**src/rtl/param_icache_pkg.sv**
```systemverilog
// ============================================================================
// Module   : param_icache_pkg
// Brief    : Shared types and constants for the parametrised instruction cache.
// Revision : 1.0 - initial release
// ============================================================================
`default_nettype none

package param_icache_pkg;

  localparam int ICACHE_WAYS_MAX = 2;

  typedef logic [31:0] word_t;

  typedef enum logic [0:0] {
    ACCESS = 1'b0,
    FILL   = 1'b1
  } icache_state_t;

endpackage

`default_nettype wire

```
**src/rtl/param_icache_if.sv**
```systemverilog
// ============================================================================
// Module   : param_icache_if
// Brief    : Fetch-port and memory-arbiter signal bundle for param_icache.
// Revision : 1.0 - initial release
// ============================================================================
`default_nettype none

interface param_icache_if #(
  parameter int ADDR_W = 32
);
  import param_icache_pkg::*;

  logic              imemREN;
  logic [ADDR_W-1:0] imemaddr;
  logic              ihit;
  word_t             imemload;
  logic              iREN;
  logic [ADDR_W-1:0] iaddr;
  logic              iwait;
  word_t             iload;

  // The cache is the slave; the environment (datapath + arbiter) is the master.
  modport slave  (input  imemREN, imemaddr, iwait, iload,
                  output ihit, imemload, iREN, iaddr);
  modport master (output imemREN, imemaddr, iwait, iload,
                  input  ihit, imemload, iREN, iaddr);

endinterface

`default_nettype wire

```
**src/rtl/param_icache_way.sv**
```systemverilog
// ============================================================================
// Module   : param_icache_way
// Brief    : One cache way: SETS frames with tag compare and word-select mux.
// Revision : 1.0 - initial release
// ============================================================================
`default_nettype none

module param_icache_way
  import param_icache_pkg::*;
#(
  parameter  int SETS     = 8,
  parameter  int BLKWORDS = 2,
  parameter  int TAG_W    = 26,
  localparam int IDX_W    = $clog2(SETS),
  localparam int OFF_WS   = (BLKWORDS > 1) ? $clog2(BLKWORDS) : 1
) (
  input  logic              clk,
  input  logic              rst,
  input  logic [IDX_W-1:0]  rd_idx,
  input  logic [TAG_W-1:0]  rd_tag,
  input  logic [OFF_WS-1:0] rd_off,
  input  logic [IDX_W-1:0]  wr_idx,
  input  logic              inval,
  input  logic              wr_en,
  input  logic [OFF_WS-1:0] wr_off,
  input  word_t             wr_data,
  input  logic              fill_done,
  input  logic [TAG_W-1:0]  wr_tag,
  output logic              hit,
  output logic              valid,
  output word_t             rd_word
);

  typedef struct packed {
    logic                      valid;
    logic [TAG_W-1:0]          tag;
    word_t [BLKWORDS-1:0]      data;
  } frame_t;

  frame_t r_frames [SETS];

  // Only the valid bits need reset; tag/data are qualified by valid.
  always_ff @(posedge clk or posedge rst) begin
    if (rst) begin
      for (int s = 0; s < SETS; s++) begin
        r_frames[s].valid <= 1'b0;
      end
    end else begin
      if (inval) begin
        r_frames[wr_idx].valid <= 1'b0;
      end
      if (wr_en) begin
        r_frames[wr_idx].data[wr_off] <= wr_data;
        if (fill_done) begin
          r_frames[wr_idx].valid <= 1'b1;
          r_frames[wr_idx].tag   <= wr_tag;
        end
      end
    end
  end

  assign valid   = r_frames[rd_idx].valid;
  assign hit     = r_frames[rd_idx].valid && (r_frames[rd_idx].tag == rd_tag);
  assign rd_word = r_frames[rd_idx].data[rd_off];

endmodule

`default_nettype wire

```
**src/rtl/param_icache.sv**
```systemverilog
// ============================================================================
// Module   : param_icache
// Brief    : 1/2-way set-associative icache with LRU and sequential block refill.
//            Optional hit/miss counters enabled by macro ICACHE_STATS_EN.
// Revision : 1.0 - initial release
// ============================================================================
`default_nettype none

module param_icache
  import param_icache_pkg::*;
#(
  parameter int WAYS     = 2,
  parameter int SETS     = 8,
  parameter int BLKWORDS = 2,
  parameter int ADDR_W   = 32
) (
  input  logic          CLK,
  input  logic          RST,
  param_icache_if.slave bus
`ifdef ICACHE_STATS_EN
  ,
  output logic [31:0]   hit_count,
  output logic [31:0]   miss_count
`endif
);

  localparam int OFF_W  = $clog2(BLKWORDS);
  localparam int OFF_WS = (OFF_W > 0) ? OFF_W : 1;
  localparam int IDX_W  = $clog2(SETS);
  localparam int TAG_W  = ADDR_W - IDX_W - OFF_W - 2;

  icache_state_t     r_state, w_next;
  logic [OFF_WS-1:0] r_cnt;
  logic              r_victim;
  logic [TAG_W-1:0]  r_tag;
  logic [IDX_W-1:0]  r_idx;
  logic [SETS-1:0]   r_lru;

  logic [TAG_W-1:0]  w_tag;
  logic [IDX_W-1:0]  w_idx;
  logic [OFF_WS-1:0] w_off;
  logic [IDX_W-1:0]  w_wr_idx;
  logic [ADDR_W-1:0] w_fill_addr;
  logic [WAYS-1:0]   w_way_hit;
  logic [WAYS-1:0]   w_valid;
  word_t             w_word [WAYS];
  word_t             w_word_sel;
  logic              w_hit_way;
  logic              w_victim;
  logic              w_lookup_hit;
  logic              w_miss;
  logic              w_fill_wr;
  logic              w_last;
  logic              w_unused;

  assign w_unused = &{1'b0, bus.imemaddr[1:0]};
  assign w_tag    = bus.imemaddr[ADDR_W-1 -: TAG_W];
  assign w_idx    = bus.imemaddr[OFF_W+2 +: IDX_W];
  assign w_wr_idx = (r_state == FILL) ? r_idx : w_idx;

  if (OFF_W > 0) begin : g_addr_off
    assign w_off       = bus.imemaddr[2 +: OFF_WS];
    assign w_fill_addr = {r_tag, r_idx, r_cnt, 2'b00};
  end else begin : g_addr_nooff
    assign w_off       = '0;
    assign w_fill_addr = {r_tag, r_idx, 2'b00};
  end

  for (genvar g = 0; g < WAYS; g++) begin : g_way
    param_icache_way #(
      .SETS     (SETS),
      .BLKWORDS (BLKWORDS),
      .TAG_W    (TAG_W)
    ) u_way (
      .clk       (CLK),
      .rst       (RST),
      .rd_idx    (w_idx),
      .rd_tag    (w_tag),
      .rd_off    (w_off),
      .wr_idx    (w_wr_idx),
      .inval     (w_miss && (w_victim == 1'(g))),
      .wr_en     (w_fill_wr && (r_victim == 1'(g))),
      .wr_off    (r_cnt),
      .wr_data   (bus.iload),
      .fill_done (w_last),
      .wr_tag    (r_tag),
      .hit       (w_way_hit[g]),
      .valid     (w_valid[g]),
      .rd_word   (w_word[g])
    );
  end

  always_comb begin
    w_hit_way  = 1'b0;
    w_word_sel = w_word[0];
    for (int w = 0; w < WAYS; w++) begin
      if (w_way_hit[w]) begin
        w_hit_way  = 1'(w);
        w_word_sel = w_word[w];
      end
    end
  end

  // Lowest-numbered invalid way wins; otherwise fall back to the LRU pointer.
  always_comb begin
    w_victim = (WAYS > 1) ? r_lru[w_idx] : 1'b0;
    for (int w = WAYS - 1; w >= 0; w--) begin
      if (!w_valid[w]) begin
        w_victim = 1'(w);
      end
    end
  end

  always_ff @(posedge CLK or posedge RST) begin
    if (RST) begin
      r_state  <= ACCESS;
      r_cnt    <= '0;
      r_victim <= 1'b0;
      r_tag    <= '0;
      r_idx    <= '0;
    end else begin
      r_state <= w_next;
      if (w_miss) begin
        r_cnt    <= '0;
        r_victim <= w_victim;
        r_tag    <= w_tag;
        r_idx    <= w_idx;
      end else if (w_fill_wr) begin
        r_cnt <= w_last ? '0 : r_cnt + OFF_WS'(1);
      end
    end
  end

  always_comb begin
    w_next       = r_state;
    w_lookup_hit = 1'b0;
    w_miss       = 1'b0;
    w_fill_wr    = 1'b0;
    w_last       = 1'b0;
    unique case (r_state)
      ACCESS: begin
        if (bus.imemREN) begin
          if (|w_way_hit) begin
            w_lookup_hit = 1'b1;
          end else begin
            w_miss = 1'b1;
            w_next = FILL;
          end
        end
      end
      FILL: begin
        if (!bus.iwait) begin
          w_fill_wr = 1'b1;
          if (r_cnt == OFF_WS'(BLKWORDS - 1)) begin
            w_last = 1'b1;
            w_next = ACCESS;
          end
        end
      end
      default: w_next = ACCESS;
    endcase
  end

  assign bus.ihit     = w_lookup_hit && !RST;
  assign bus.imemload = bus.ihit ? w_word_sel : '0;
  assign bus.iREN     = (r_state == FILL) && !RST;
  assign bus.iaddr    = bus.iREN ? w_fill_addr : '0;

  if (WAYS > 1) begin : g_lru
    always_ff @(posedge CLK or posedge RST) begin
      if (RST) begin
        r_lru <= '0;
      end else if (w_lookup_hit) begin
        r_lru[w_idx] <= ~w_hit_way;
      end else if (w_last) begin
        r_lru[r_idx] <= ~r_victim;
      end
    end
  end else begin : g_no_lru
    assign r_lru = '0;
  end

`ifdef ICACHE_STATS_EN
  logic [31:0] r_hit_count;
  logic [31:0] r_miss_count;

  always_ff @(posedge CLK or posedge RST) begin
    if (RST) begin
      r_hit_count  <= '0;
      r_miss_count <= '0;
    end else begin
      if (w_lookup_hit && (r_hit_count != 32'hFFFF_FFFF)) begin
        r_hit_count <= r_hit_count + 32'd1;
      end
      if (w_miss && (r_miss_count != 32'hFFFF_FFFF)) begin
        r_miss_count <= r_miss_count + 32'd1;
      end
    end
  end

  assign hit_count  = r_hit_count;
  assign miss_count = r_miss_count;
`endif

endmodule

`default_nettype wire

```
**src/flat_wrapper.sv**
```systemverilog
// flat-port wrapper written by rule: the top's interface ports become plain ports
module param_icache_flat import param_icache_pkg::*;
#(
  parameter int WAYS     = 2,
  parameter int SETS     = 8,
  parameter int BLKWORDS = 2,
  parameter int ADDR_W   = 32
)
  (CLK, RST, bus_imemREN, bus_imemaddr, bus_iwait, bus_iload, bus_ihit, bus_imemload, bus_iREN, bus_iaddr);
  param_icache_if #(.ADDR_W(ADDR_W)) bus_i ();
  input  logic CLK;
  input  logic RST;
  input wire logic [$bits(bus_i.imemREN)-1:0] bus_imemREN;
  input wire logic [$bits(bus_i.imemaddr)-1:0] bus_imemaddr;
  input wire logic [$bits(bus_i.iwait)-1:0] bus_iwait;
  input wire logic [$bits(bus_i.iload)-1:0] bus_iload;
  output wire logic [$bits(bus_i.ihit)-1:0] bus_ihit;
  output wire logic [$bits(bus_i.imemload)-1:0] bus_imemload;
  output wire logic [$bits(bus_i.iREN)-1:0] bus_iREN;
  output wire logic [$bits(bus_i.iaddr)-1:0] bus_iaddr;
  assign bus_i.imemREN = bus_imemREN;
  assign bus_i.imemaddr = bus_imemaddr;
  assign bus_i.iwait = bus_iwait;
  assign bus_i.iload = bus_iload;
  assign bus_ihit = bus_i.ihit;
  assign bus_imemload = bus_i.imemload;
  assign bus_iREN = bus_i.iREN;
  assign bus_iaddr = bus_i.iaddr;
  param_icache #(.WAYS(WAYS), .SETS(SETS), .BLKWORDS(BLKWORDS), .ADDR_W(ADDR_W)) u_core (.CLK(CLK), .RST(RST), .bus(bus_i));
endmodule
```
**config.mk**
```make
export PLATFORM = ihp-sg13g2
export DESIGN_NAME = param_icache_flat
export DESIGN_NICKNAME = d
export VERILOG_FILES = /design/src/rtl/param_icache_pkg.sv /design/src/rtl/param_icache_if.sv /design/src/rtl/param_icache_way.sv /design/src/rtl/param_icache.sv /design/src/flat_wrapper.sv
export SDC_FILE = /design/constraint.sdc
export NUM_CORES = 2
export LEC_CHECK = 0
export ABC_AREA = 0
export BUFFER_PORTS_ARGS = -buffer_cell sg13g2_buf_2
export CORE_ASPECT_RATIO = 0.6
export CORE_MARGIN = 25
export CORE_UTILIZATION = 55
export CTS_CLUSTER_DIAMETER = 200
export CTS_CLUSTER_SIZE = 4
export DETAILED_ROUTE_END_ITERATION = 10
export HOLD_SLACK_MARGIN = 0.03
export PLACE_DENSITY = 0.76
export SYNTH_ARGS = -nofsm -noshare
export SYNTH_HDL_FRONTEND = slang
export SYNTH_SLANG_ARGS = --single-unit
```
**constraint.sdc**
```tcl
create_clock -name CLK -period 2.72 [get_ports CLK]
set_input_delay 0.136 -clock CLK [delete_from_list [all_inputs] [get_ports CLK]]
set_output_delay 0.136 -clock CLK [all_outputs]
set_load 0.005 [all_outputs]
```
==> results.tsv <==
metric	value	unit
run status	finished, violations left	
failing checks	fanout limit, setup timing	
commonest cells in the netlist	mux2_1 (1595), dfrbpq_1 (1496), nand2_1 (368)	
max-fanout violation count	1	
top_reg_cell synth	dfrbpq_1	
Worst EP required	2.58	ns
Die W	675.5	um
total gr overflow	0	
Seq/Total Area, Yosys	56.77	%
Clock Tree Buf Depth	4	
synthesized cell area	129100	sq um
Leak	5665	nW
most common cell in the synthesized netlist	mux2_1	
core footprint	231500	sq um
Final TNS setup	-3.051	ns
NumNets Final	8107	
Num Clock Sinks	1496	
Startpoint Class	input pin	
vias in the first global route	54669	
Overall Global Routing Usage	14.70	%
DRC	0	
Yosys top cell area share	56.77	%
Final Util	71.42	%
first drt pass iteration count	5	
Setup Skew	0.02499	ns
Yosys reg bits	1496	
Seq. cell area	73310	sq um
number of port buffers	129	
worst skew pair latency	0.46	ns
initial antenna violation count	0	
tap cells	0	
crit-path max FO	7	
Slew @ Worst Pin	0.7271	ns
Multi-input gate area	48850	sq um
fin crit period	2.915	ns
Slew headroom	71.00	%
Avg Inst Size Synth	22.79	sq um
Final setup viols	32	
Slew Viols, Final	0	
DR vias/cell	6.551	
Starting Density	55.76	%
largest net degree at the start of global routing	17	
ANT nets after route	0	
final worst-path cycle share	107.2	%
RSZ-0062 raised after global routing	true	
synth unique cells	39	
CTS Buf Count	455	
placed wire-length estimate	247400	um
CTS tree	done	
Post-Route WL	339300	um
crit end category	output pin	
Peak VDD IR	23.32	mV
DIE HEIGHT	425.3	um
PD cells	524.9	nW/um^2
Syn Inst Count	5664	
Worst EP arrival	2.78	ns
Vias	52712	
H-tree depth	6	
Crit Path Class	input pin to output pin	
Tightest Hold Check Type	input pin to asynchronous set/reset pin	
Worst Setup Slack, final	-0.1953	ns
P&R area growth vs syn	28.08	%
Pwr Total	86.79	mW
DR WL/cell	42.17	um
Iter 0 DRT Violations	3802	
IO Count	134	
die area	287300	sq um
Clock Pin Slew Worst Setup and Hold Paths	0.02	ns
first-pass GRT wire length	478600	um
ant diodes	0	
Max Fclk	343.0	MHz
Yosys warning count	17	
hold violation count in the final report	0	
top area cells in the synthesized netlist	dfrbpq_1 (57%), mux2_1 (22%), a22oi_1 (2.6%)	
Row Count	98	
root buffer cell	buf_16	
ratio of cells with drive above 1 in the final layout	12.07	%
fillers	8991	
Yosys top cell by area	dfrbpq_1	
max cap viols	0	
Placer Congestion	0.5168	
[cell families after synthesis]
group	share of synthesized area, %
multiplexers	24.34
flip-flops	56.77
AO/OA/AOI/OAI	7.248
AND/OR/NAND/NOR	5.603
buffers and inverters	5.534
XOR/XNOR	0.4948
other	0.01124
[power by group]
group	internal, mW	switching [mW]
Sequential	39.6	2.88
Clock	24.8	9.31
Combinational	5.49	4.73
Total	69.9	16.9
[state kept, by name, summed over array words and instances, names as in the netlist]
signal,count
u_core.r_idx,3
u_core.r_state,1
u_core.r_victim,1
u_core.g_way.u_way.r_frames,1456
u_core.r_cnt,1
u_core.r_tag,26
u_core.r_lru,8
[per-layer routing]
metal	global-route usage [%]	up-vias	routed length (um)
Metal1	-	24934	-
Metal2	30.95	25594	152700
Metal3	27.16	2062	169000
Metal4	0.7696	122	15690
Metal5	0.1696	-	1970
[critical path, stage by stage]
cell and delay (ns):
buf_2 0.16, buf_8 0.16, buf_1 0.20, buf_2 0.21, mux4_1 0.27, mux2_1 0.13, xnor2_1 0.15, and4_1 0.19
nand4_1 0.19, nor3_2 0.18, buf_8 0.15, buf_1 0.09, buf_8 0.08, nand3_1 0.12, a21oi_2 0.19, buf_2 0.15
[repair_timing]
item	4_1_cts	5_1_grt
setup buffers	15	9
pin swaps	20	20
resized for setup	50	34
endpoints found under the hold margin	401	0
hold buffers	60	0
endpoints found under the setup margin	33	33
[final timing paths]
kind	from	endpoint	slack, ns	depth (start not counted)
setup / recovery	bus_imemaddr[3]	bus_imemload[0]	-0.20	16
hold / removal	RST	u_core.r_idx[1]	0.27	3
setup reg to reg	u_core.r_state	u_core.g_way[1].u_way.r_frames[544]	0.15	9
hold reg to reg	u_core.g_way[0].u_way.r_frames[626]	u_core.g_way[0].u_way.r_frames[626]	0.28	2
max in group asynchronous	RST	u_core.r_tag[10]	1.60	6
min in group CLK	bus_imemaddr[5]	u_core.r_idx[2]	0.28	4
[cell type report]
type | instances | share of cell area (%)
multi-input cells | 3457 | 29.54
flip-flops and latches | 1496 | 44.33
repair buffers | 1152 | 6.918
clock buffers | 465 | 12.76
tie cells | 1442 | 6.329
inverters | 35 | 0.1207
[layout by cell type (no fill, tap or decap), types with 37 or more instances in the layout]
master,synthesis,final
a21oi_1,183,158
a221oi_1,86,86
a22oi_1,310,310
and2_1,91,91
buf_1,348,646
buf_16,12,477
buf_2,194,299
buf_4,79,74
buf_8,41,61
dfrbpq_1,1496,1486
dlygate4sd3_1,0,60
mux2_1,1595,1594
mux4_1,65,65
nand2_1,368,362
nand2b_1,61,61
nand3_1,55,55
nand4_1,37,37
nor2_1,88,88
o21ai_1,319,319
tiehi,1,1440
[per-stage QoR]
step	worst slack, ns	area, sq um	hold slack [ns]	cells
2_1_floorplan	0.8664	139600	0.2571	7104
3_3_place_gp	-0.2049	142700	0.2702	7509
3_5_place_dp	-0.2291	142700	0.2756	7509
4_1_cts	-0.2516	165200	0.1489	8043
5_1_grt	-0.3361	165300	0.1529	8047
6_report	-0.1953	165300	0.2735	8047
Power figures use the tool's default switching activity.
